### config.mk
export PLATFORM = ihp-sg13g2
export DESIGN_NAME = seg_skew_stage_flat
export DESIGN_NICKNAME = d
export VERILOG_FILES = /design/src/rtl/seg_skew_stage_if.sv /design/src/rtl/seg_skew_stage.sv /design/src/flat_wrapper.sv
export SDC_FILE = /design/constraint.sdc
export NUM_CORES = 1
export LEC_CHECK = 0
export BUFFER_PORTS_ARGS = -buffer_cell sg13g2_buf_4
export CORE_MARGIN = 24
export CORE_UTILIZATION = 45
export DETAILED_ROUTE_END_ITERATION = 10
export GPL_TIMING_DRIVEN = 0
export MAX_ROUTING_LAYER = Metal4
export PLACE_DENSITY = 0.71
export SYNTH_ARGS = -nofsm -noshare
export SYNTH_HDL_FRONTEND = slang
export SYNTH_SLANG_ARGS = --single-unit
### constraint.sdc
create_clock -name i_clk -period 1.9 [get_ports i_clk]
set_input_delay 0.19 -clock i_clk [delete_from_list [all_inputs] [get_ports i_clk]]
set_output_delay 0.19 -clock i_clk [all_outputs]
set_load 0.02 [all_outputs]
### src/rtl/seg_skew_stage_if.sv
// ---------------------------------------------------------------------------
// seg_skew_stage_if
//
// Purpose: bundles the control, data and status signals of seg_skew_stage.
// The clock and reset stay plain ports on the module.
//
// Signals (named from the point of view of the stage):
//   i_en        clock enable / stall; when low, all stage state holds
//   i_flush     synchronous pipeline clear
//   i_mode      0 = skew, 1 = deskew; only captured while the pipeline is empty
//   i_valid     i_data carries a word this cycle
//   i_data      packed word, segment k at bits [k*W +: W]
//   o_data      packed delayed segments
//   o_seg_valid bit k high when segment k of o_data is valid
//   o_mode      mode currently applied
//   o_busy      any stage holds a valid segment
//
// Modports:
//   master  the producer/consumer side that drives i_* and observes o_*
//   slave   the stage itself
// ---------------------------------------------------------------------------
interface seg_skew_stage_if #(
    parameter int P_SEG_WIDTH = 6,
    parameter int P_SEG_NUM   = 4
);
    logic                               i_en;
    logic                               i_flush;
    logic                               i_mode;
    logic                               i_valid;
    logic [P_SEG_NUM*P_SEG_WIDTH-1:0]   i_data;
    logic [P_SEG_NUM*P_SEG_WIDTH-1:0]   o_data;
    logic [P_SEG_NUM-1:0]               o_seg_valid;
    logic                               o_mode;
    logic                               o_busy;

    modport master (
        output i_en,
        output i_flush,
        output i_mode,
        output i_valid,
        output i_data,
        input  o_data,
        input  o_seg_valid,
        input  o_mode,
        input  o_busy
    );

    modport slave (
        input  i_en,
        input  i_flush,
        input  i_mode,
        input  i_valid,
        input  i_data,
        output o_data,
        output o_seg_valid,
        output o_mode,
        output o_busy
    );
endinterface

### src/rtl/seg_skew_stage.sv
// ---------------------------------------------------------------------------
// seg_skew_stage
//
// Purpose: splits a packed word into P_SEG_NUM segments of P_SEG_WIDTH bits
// and delays each segment by a segment-dependent number of enabled cycles.
//   mode 0 (skew):   segment k latency = 1 + k*P_SKEW_STEP
//   mode 1 (deskew): segment k latency = 1 + (P_SEG_NUM-1-k)*P_SKEW_STEP
// A mode-0 instance feeding a mode-1 instance re-aligns every segment.
//
// Every segment owns a D-stage shift register (data + valid), with
// D = 1 + (P_SEG_NUM-1)*P_SKEW_STEP. The output for segment k is simply a
// tap on that register chosen by the applied mode, so outputs are purely
// registered.
//
// Ports:
//   i_clk    rising-edge clock
//   i_rst_n  synchronous active-low reset (clears data, valid bits and mode)
//   bus      seg_skew_stage_if.slave: i_en, i_flush, i_mode, i_valid, i_data
//            in; o_data, o_seg_valid, o_mode, o_busy out
//
// Edge priority: reset > flush > enable.
// ---------------------------------------------------------------------------
module seg_skew_stage #(
    parameter int P_SEG_WIDTH = 6,
    parameter int P_SEG_NUM   = 4,
    parameter int P_SKEW_STEP = 1
) (
    input  logic            i_clk,
    input  logic            i_rst_n,
    seg_skew_stage_if.slave bus
);
    localparam int W = P_SEG_WIDTH;
    localparam int N = P_SEG_NUM;
    localparam int D = 1 + (N - 1) * P_SKEW_STEP;

    logic           r_mode;
    logic           busy;
    logic [N-1:0]   seg_busy;

    // Mode register: a new mode is only taken while nothing is in flight, so
    // a word never changes its delay profile half-way through the pipeline.
    // The word accepted on the capture edge already travels under the new
    // mode because the taps follow r_mode from that edge on.
    always_ff @(posedge i_clk) begin
        if (!i_rst_n) begin
            r_mode <= 1'b0;
        end else if (bus.i_flush) begin
            r_mode <= r_mode;
        end else if (bus.i_en && !busy) begin
            r_mode <= bus.i_mode;
        end
    end

    for (genvar k = 0; k < N; k++) begin : g_seg
        // Stage indices (0-based) of the output tap in each mode.
        localparam int TAP_SKEW   = k * P_SKEW_STEP;
        localparam int TAP_DESKEW = (N - 1 - k) * P_SKEW_STEP;

        logic [W-1:0]   data_p [D];
        logic           vld_p  [D];
        logic           any_vld;

        always_ff @(posedge i_clk) begin
            if (!i_rst_n) begin
                for (int s = 0; s < D; s++) begin
                    data_p[s] <= '0;
                    vld_p[s]  <= 1'b0;
                end
            end else if (bus.i_flush) begin
                for (int s = 0; s < D; s++) begin
                    data_p[s] <= '0;
                    vld_p[s]  <= 1'b0;
                end
            end else if (bus.i_en) begin
                // stage 1: load this word's segment
                data_p[0] <= bus.i_data[k*W +: W];
                vld_p[0]  <= bus.i_valid;
                // stages 2..D: shift; data moves even when its valid is low
                for (int s = 1; s < D; s++) begin
                    data_p[s] <= data_p[s-1];
                    vld_p[s]  <= vld_p[s-1];
                end
            end
        end

        // Busy must see every stage, not just the tap: a segment keeps
        // occupying the chain until it falls off stage D.
        always_comb begin
            any_vld = 1'b0;
            for (int s = 0; s < D; s++) begin
                any_vld = any_vld | vld_p[s];
            end
        end

        assign seg_busy[k] = any_vld;

        assign bus.o_data[k*W +: W] = r_mode ? data_p[TAP_DESKEW] : data_p[TAP_SKEW];
        assign bus.o_seg_valid[k]   = r_mode ? vld_p[TAP_DESKEW]  : vld_p[TAP_SKEW];
    end

    assign busy       = |seg_busy;
    assign bus.o_busy = busy;
    assign bus.o_mode = r_mode;

endmodule

### src/flat_wrapper.sv
// flat-port wrapper written by rule: the top's interface ports become plain ports
module seg_skew_stage_flat 
#(
    parameter int P_SEG_WIDTH = 6,
    parameter int P_SEG_NUM   = 4,
    parameter int P_SKEW_STEP = 1
)
  (i_clk, i_rst_n, bus_i_en, bus_i_flush, bus_i_mode, bus_i_valid, bus_i_data, bus_o_data, bus_o_seg_valid, bus_o_mode, bus_o_busy);
  seg_skew_stage_if #(.P_SEG_WIDTH(P_SEG_WIDTH), .P_SEG_NUM(P_SEG_NUM)) bus_i ();
  input  logic i_clk;
  input  logic i_rst_n;
  input wire logic [$bits(bus_i.i_en)-1:0] bus_i_en;
  input wire logic [$bits(bus_i.i_flush)-1:0] bus_i_flush;
  input wire logic [$bits(bus_i.i_mode)-1:0] bus_i_mode;
  input wire logic [$bits(bus_i.i_valid)-1:0] bus_i_valid;
  input wire logic [$bits(bus_i.i_data)-1:0] bus_i_data;
  output wire logic [$bits(bus_i.o_data)-1:0] bus_o_data;
  output wire logic [$bits(bus_i.o_seg_valid)-1:0] bus_o_seg_valid;
  output wire logic [$bits(bus_i.o_mode)-1:0] bus_o_mode;
  output wire logic [$bits(bus_i.o_busy)-1:0] bus_o_busy;
  assign bus_i.i_en = bus_i_en;
  assign bus_i.i_flush = bus_i_flush;
  assign bus_i.i_mode = bus_i_mode;
  assign bus_i.i_valid = bus_i_valid;
  assign bus_i.i_data = bus_i_data;
  assign bus_o_data = bus_i.o_data;
  assign bus_o_seg_valid = bus_i.o_seg_valid;
  assign bus_o_mode = bus_i.o_mode;
  assign bus_o_busy = bus_i.o_busy;
  seg_skew_stage #(.P_SEG_WIDTH(P_SEG_WIDTH), .P_SEG_NUM(P_SEG_NUM), .P_SKEW_STEP(P_SKEW_STEP)) u_core (.i_clk(i_clk), .i_rst_n(i_rst_n), .bus(bus_i));
endmodule
# Yosys cells after proc, flatten, opt, wreduce, memory -nomap -nowiden
# Memories as Yosys holds them, arrays and structs flattened.
# Index checks and enable logic that the tools add are counted.
totals:
  regBits: 1
  ramBits: 112
  in_bits: 30
  out_inout_bits: 30
  elab_cells: 170
  memories: 8
mem_list:
  columns: ["name", "words", "word_bits", "read_ports", "rd_ports_with_merged_regs", "write_ports", "line", "rtl"]
  rows:
  - ["u_core.g_seg[0].data_p", 4, 6, 4, 0, 4, "seg_skew_stage.sv:59", "logic [W-1:0] data_p [D];"]
  - ["u_core.g_seg[1].data_p", 4, 6, 3, 0, 4, "seg_skew_stage.sv:59", null]
  - ["u_core.g_seg[2].data_p", 4, 6, 3, 0, 4, "seg_skew_stage.sv:59", null]
  - ["u_core.g_seg[3].data_p", 4, 6, 4, 0, 4, "seg_skew_stage.sv:59", null]
  - ["u_core.g_seg[0].vld_p", 4, 1, 4, 0, 4, "seg_skew_stage.sv:60", "logic vld_p [D];"]
  - ["u_core.g_seg[1].vld_p", 4, 1, 4, 0, 4, "seg_skew_stage.sv:60", null]
  - ["2 more memories", null, null, null, null, null, null, null]
op_classes:
  muxes: 80
  n_bitwise: 77
  n_reduce_logical: 4
op_table:
  columns: ["cell", "n"]
  rows:
  - ["$mux 6", 36]
  - ["$or 1x1->1", 76]
  - ["$mux 1", 44]
  - ["$reduce_or 4->1", 1]
  - ["$reduce_and 2->1", 1]
  - ["$logic_and 1x1->1", 1]
  - ["$logic_not 1->1", 1]
  - ["$not 1->1", 1]

# Logic depth before layout (Yosys ltp)
# Gate-level depths: netlist of the first run.
logic_depth:
  depth_word: 7
  depth_mapped: 6
  mapped_depth_nobuf: 3

# Worst setup path after synthesis of the first run
# No wires, ideal clock.
synth_timing:
  path_kind: "reg2out"
  startpoint: "register u_core.r_mode, in the netlist u_core.bus.o_mode"
  endpoint: "output port bus_o_data[0]"
  arrival_time_ns: 0.732
  required_time_ns: 1.710
  path_slack_ns: 0.978
  path_stages_with_launch: 4
  n_path_buf: 2
  cell_sequence: "dfrbpq_1 -> buf_4 -> buf_4 -> mux2_1"
synth_between:
  elab_chain_len: 1
synth_rtl:
  columns: ["item", "line", "rtl"]
  rows:
  - ["from (decl)", "seg_skew_stage.sv:36", "logic r_mode;"]
  - ["from (signal assigned)", "seg_skew_stage.sv:48", "r_mode <= r_mode;"]
  - ["from (signal assigned)", "seg_skew_stage.sv:50", "r_mode <= bus.i_mode;"]
  - ["$mux 6", "seg_skew_stage.sv:97", "assign bus.o_data[k*W +: W] = r_mode ? data_p[TAP_DESKEW] : data_p[TAP_SKEW];"]
  - ["to (decl)", "flat_wrapper.sv:17", "output wire logic [$bits(bus_i.o_data)-1:0] bus_o_data;"]
# No other way between the ends.

# Worst setup path in the final report of the first run
layout_timing:
  startpoint: "register u_core.r_mode, in the netlist u_core.bus.o_mode"
  endpoint: "output port bus_o_data[12]"
# The elaborated chain is that of the path after synthesis.

==> impl_metrics.yaml, run 1 <==
drt:
  metal2Wirelength_um: 8442
  wl_metal4_um: 277
  avgRoutedWirePerCell_um: 23.64
  vias: 3249
  vias_per_cell: 5.232
  drc_errors: 0
  antenna_left: 0
  drtPass1Iterations: 4
  wl_metal3_um: 5958
  wl_um: 14680
  drtIter0Drc: 170
worst_setup_path:
  crit_chain: "buf_4 -> buf_1 -> buf_4 -> buf_2 -> mux2_1 -> buf_4"
  path_class: "reg2out"
  crit_path_max_fanout: 8
  cpMostUsedCell: "buf_4"
  cp-start-kind: "flop"
  reg2regPathDepth: 4
  worst-endpoint-arrival_ns: 1.54
  cpLargestDelayFamily: "buffers and inverters"
  end_kind: "output port"
  cp.buffers_inverters: 5
  cp_num_cells: 6
  cp.required_ns: 1.71
  cp_slowest_cell: "buf_1"
  max_stage_delay_ns: 0.22
placement:
  gp_congestion: 0.6289
  dp_cells: 597
  portBuffers: 58
  dp_hpwl_um: 11780
logic_synthesis:
  ys_types: 15
  syn_avg_cell_area_um2: 17.60
  syn_inst: 421
  synth_area_leaders: "dfrbpq_1 (59%), nand2_1 (17%), a21oi_1 (11%)"
  syn-cell-area_mm2: 0.007410
  yosysWarningCount: 1
  ys_ff_latch: 89
  synth_top_cell_by_area: "dfrbpq_1"
  synth_top_cell_area_share_pct: 58.84
  seq_area_frac_synth_pct: 58.84
global_routing:
  grt_pass1_vias: 3481
  grt_max_degree: 17
  antenna_found_initial: 0
  grt_pass1_wl_um: 23590
  track_usage_pct: 9.355
  overflow: 0
clock_network:
  cts_tree: "built"
  cts_sinks: 89
  cts-resized-gates: 1
  hold_buffers: 0
  cts_buffer_depth: 2
  numCtsBuffers: 17
  cts_max_level: 4
  clockRootBuffer: "buf_4"
  clk_pin_slew_worst_paths_ns: 0.03
  clk_latency_ns: 0.33
  postCtsSetupBuffers: 0
power_and_ir_drop:
  seqPwrFrac_pct: 65.8
  p_int_mw: 3.297
  p_leak_nw: 451.3
  p_sw_share_pct: 15.54
  p_per_area_mw_per_mm2: 409.2
  peakVddDrop_v: 0.01714
  p_clk_share_pct: 28.7
  power_frac_comb_pct: 5.5
  p_switching_mw: 0.6068
timing:
  hold_ws_ns: 0.02095
  fin_crit_ns: 1.727
  hold_viol: 0
  finalSetupViolCount: 0
  rsz0062_at_grt: "no"
  worstMarginPinSlew_ns: 0.3113
  clock.fmax_mhz: 579.0
  clock_skew_ns: 0.002608
  fin_crit_sh_pct: 90.91
  max_slew_margin_pct: 87.59
  setup-tns-final_ns: 0
  drv_fanout: 1
  slew_violations: 0
floorplan:
  row_count: 33
  coreArea_mm2: 0.01599
  die_x_um: 176.3
  ios: 60
  initial_core_util_pct: 46.35
  die_area_mm2: 0.03109
  die_h_um: 176.3
  tap_cells: 0
layout:
  fill_cells: 856
  layout_commonest_cell: "nand2_1"
  antenna_cells: 0
  nets: 646
  syn_to_final_growth_pct: 28.75
  drive_above_1_share_pct: 15.94
  multiInputGateArea_mm2: 0.002664
  final_cell_count_no_fill: 621
  mostFrequentLayoutCells: "nand2_1 (176), dfrbpq_1 (89), tiehi (89)"
  seqCellArea_mm2: 0.004360
worst_hold_path:
  hold_class: "in2reg"
  hold_depth: 3
job:
  max_cap_viol_count: 0
status:
  status: "finished with violations"
  violations: "max-fanout violations"
[layer usage]
| layer | part of all wire, % | track usage (%) | vias to the layer above |
|---|---|---|---|
| Metal1 | - | - | 1761 |
| Metal2 | 58 | 18.02 | 1431 |
| Metal3 | 41 | 9.818 | 57 |
| Metal4 | 1.9 | 0.08701 | 0 |
| Metal5 | 0 | - | - |
[cells in the mapped netlist, drive strengths merged]
master and count:
and2 2, nand2 176, nand2b 1, dfrbpq 89, inv 1, a21oi 88
mux2 29, nor3 1, tiehi 1, or4 1, buf 32
[per-stage QoR]
stage	utilization, %	worst slack, ns	total power, mW	instance area [µm²]
CTS	59.68	0.1189	3.930	9540
floorplan	-	0.9776	2.712	8049
global route	59.68	0.03103	4.030	9540
detailed placement	56.97	0.3569	2.809	9108
finish	59.68	0.1728	3.904	9540
global placement	55.61	0.8869	2.789	8891
[path summary, 6_finish.rpt]
path	from	end	slack, ns
worst max-delay path	u_core.bus.o_mode$_SDFFE_PN0P_	bus_o_data[12]	0.17
worst min-delay path	bus_i_data[18]	u_core.g_seg[3].data_p[0][0]$_SDFFCE_PN0P_	0.02
worst max register to register	u_core.bus.o_mode$_SDFFE_PN0P_	u_core.bus.o_mode$_SDFFE_PN0P_	1.02
worst min register to register	u_core.g_seg[2].data_p[0][4]$_SDFFCE_PN0P_	u_core.g_seg[2].data_p[1][4]$_SDFFCE_PN0P_	0.29
[worst reg2reg max path, stage delays in order, from the launching register on]
cell      delay [ns]
dfrbpq_1        0.20
buf_4           0.11
buf_1           0.22
and2_1          0.15
mux2_1          0.09
[power groups by stage]
stage	clock, mW	combinational [mW]	sequential, mW
6_report	1.12	0.216	2.57
5_1_grt	1.22	0.240	2.57
4_1_cts	1.15	0.215	2.57
3_5_place_dp	0	0.214	2.60
3_3_place_gp	0	0.195	2.59
2_1_floorplan	0	0.119	2.59
[sequential cells by signal, indices dropped and copies added, names as in the netlist]
name                 count
u_core.g_seg.vld_p       4
u_core.bus.o_mode        1
u_core.g_seg.data_p     84
[cells by family (layout without fill, tap and decap cells)]
kind of cell | after synthesis | count (layout) | synth area share (%)
muxes | 29 | 29 | 7.150
and+or+nand+nor | 181 | 181 | 18.02
DFF | 89 | 89 | 58.84
AOI/OAI and AO/OA | 88 | 88 | 10.77
other | 1 | 89 | 0.09794
buffers and inverters | 33 | 145 | 5.118
[cell type report]
type	count	area share, %
Multi-Input combinational cell	298	27.92
Timing Repair Buffer	88	11.13
Clock inverter	7	0.3994
Clock buffer	17	4.108
Sequential cell	89	45.70
Inverter	1	0.1902
Buffer	32	3.785
Tie cell	89	6.771
No activity file was read; power rests on OpenSTA's default activity.
==> inputs of run 2 (changes only) <==
==> constraint.sdc (replaced) <==
create_clock -name i_clk -period 1.9 [get_ports i_clk]
set_input_delay 0 -clock i_clk [delete_from_list [all_inputs] [get_ports i_clk]]
set_output_delay 0 -clock i_clk [all_outputs]
set_load 0.02 [all_outputs]
==> impl_metrics.yaml, run 2 (synthesized netlist as in run 1, its figures left out) <==
layout:
  syn_to_final_growth_pct: 35.99
  largest_reg_flops: 84
  mostFrequentLayoutCells: "nand2_1 (176), dfrbpq_1 (89), tiehi (89)"
  nets: 679
  top_register: "u_core.g_seg.data_p"
  drive_above_1_share_pct: 14.98
  antenna_cells: 0
  layout_commonest_cell: "nand2_1"
placement:
  dp_hpwl_um: 11780
  preCtsSetupSlack_ns: 0.5469
  portBuffers: 58
  gp_congestion: 0.6289
job:
  max_cap_viol_count: 0
timing:
  fin_crit_ns: 1.673
  worst_slack_ns: 0.2271
  clock.fmax_mhz: 597.8
  finalSetupViolCount: 0
  drv_fanout: 1
  setup-tns-final_ns: 0
  slew_violations: 0
  worstMarginPinSlew_ns: 0.3244
  max_slew_margin_pct: 87.06
  rsz0062_at_grt: "no"
  fin_crit_sh_pct: 88.05
  clock_skew_ns: 0.003712
  hold_viol: 0
drt:
  vias: 3417
  wl_um: 15110
  wl_metal4_um: 257
  metal2Wirelength_um: 8719
  drc_errors: 0
  vias_per_cell: 5.225
  antenna_left: 0
  drtPass1Iterations: 4
  avgRoutedWirePerCell_um: 23.11
  drtIter0Drc: 190
  wl_metal3_um: 6135
  top_layer: "Metal4"
floorplan:
  ios: 60
  die_x_um: 176.3
  coreArea_mm2: 0.01599
  initial_core_util_pct: 46.35
  tap_cells: 0
  die_h_um: 176.3
  row_count: 33
  die_area_mm2: 0.03109
global_routing:
  overflow: 0
  track_usage_pct: 9.642
  grt_max_degree: 17
  grt_pass1_wl_um: 24470
  antenna_found_initial: 0
  grt_pass1_vias: 3638
worst_setup_path:
  end_kind: "output port"
  cp.required_ns: 1.90
  path_class: "reg2out"
  cp-start-kind: "flop"
  worst-endpoint-arrival_ns: 1.67
  cpMostUsedCell: "buf_4"
  crit_chain: "buf_4 -> buf_1 -> buf_4 -> buf_1 -> mux2_1 -> buf_4"
  worst-r2r-setup-slack_ns: 0.66
  max_stage_delay_ns: 0.28
  crit_path_max_fanout: 8
  cp_slowest_cell: "buf_1"
clock_network:
  cts_tree: "built"
  cts_max_level: 4
  cts_buffer_depth: 2
  clockRootBuffer: "buf_4"
  clk_pin_slew_worst_paths_ns: 0.04
  clk_latency_ns: 0.34
  numCtsBuffers: 17
  cts_sinks: 89
power_and_ir_drop:
  finalPower_mw: 3.947
  peakVddDrop_v: 0.01717
  p_leak_nw: 432.0
  p_per_area_mw_per_mm2: 391.7
status:
  violations: "max-fanout violations"
  status: "finished with violations"
worst_hold_path:
  hold_class: "in2reg"
## run 2: cell count changes in the layout (fill, tap and decap cells not counted)
cell           delta
dlygate4sd3_1    +33
buf_1             +1
buf_2             -1
## run 2: report_power, final
part / total (mW) / switching, mW / internal, mW
clock: 1.12 / 0.476 / 0.646
sequential: 2.57 / 0.00918 / 2.56
combinational: 0.257 / 0.131 / 0.127
total: 3.95 / 0.616 / 3.33
## run 2: through the flow
stage                     area [µm²]  util (%)  hold WS [ns]  cells
after floorplan                 8049         -        0.1011    509
after global placement          8891     55.61        0.1673    567
after detailed placement        9108     56.97        0.1716    597
after CTS                      10080     63.03       0.05207    654
after global routing           10080     63.03       0.08075    654
final                          10080     63.03       0.06162    654
## run 2: final timing paths
check	startpoint	end	cells after the start
setup / recovery	u_core.bus.o_mode$_SDFFE_PN0P_	bus_o_data[12]	6
hold / removal	i_rst_n	u_core.g_seg[0].data_p[3][4]$_SDFFCE_PN0P_	5
setup reg to reg	u_core.bus.o_mode$_SDFFE_PN0P_	u_core.bus.o_mode$_SDFFE_PN0P_	5
hold reg to reg	u_core.g_seg[2].data_p[0][4]$_SDFFCE_PN0P_	u_core.g_seg[2].data_p[1][4]$_SDFFCE_PN0P_	2
## run 2: routing by layer
| metal | track usage, % | vias to the layer above |
|---|---|---|
| Metal1 | - | 1828 |
| Metal4 | 0.07251 | 0 |
| Metal5 | - | - |
| Metal2 | 18.63 | 1527 |
| Metal3 | 10.09 | 62 |
## run 2: worst max-delay path, delay by kind of cell (launching register included)
family / cells / cell delay (ns)
buf+inv: 5 / 0.88
mux: 1 / 0.25
flops: 1 / 0.20
## run 2: repair_timing
| action | in CTS | in global routing |
|---|---|---|
| hold buffers | 33 | 0 |
| endpoints found under the hold margin | 39 | 0 |
| setup buffers | 0 | 0 |
| gates resized for setup | 0 | 0 |
## run 2: layout make-up
| cell class | count | area [µm²] |
|---|---|---|
| fillers | 811 | 5910 |
| flip-flops and latches | 89 | 4360 |
| clock buffers | 17 | 391.9 |
| multi-input cells | 298 | 2664 |
| inverters | 1 | 18.14 |
| tie cells | 89 | 645.9 |
| clock inverters | 7 | 38.10 |
| plain buffers | 32 | 361.1 |
| repair buffers | 121 | 1598 |
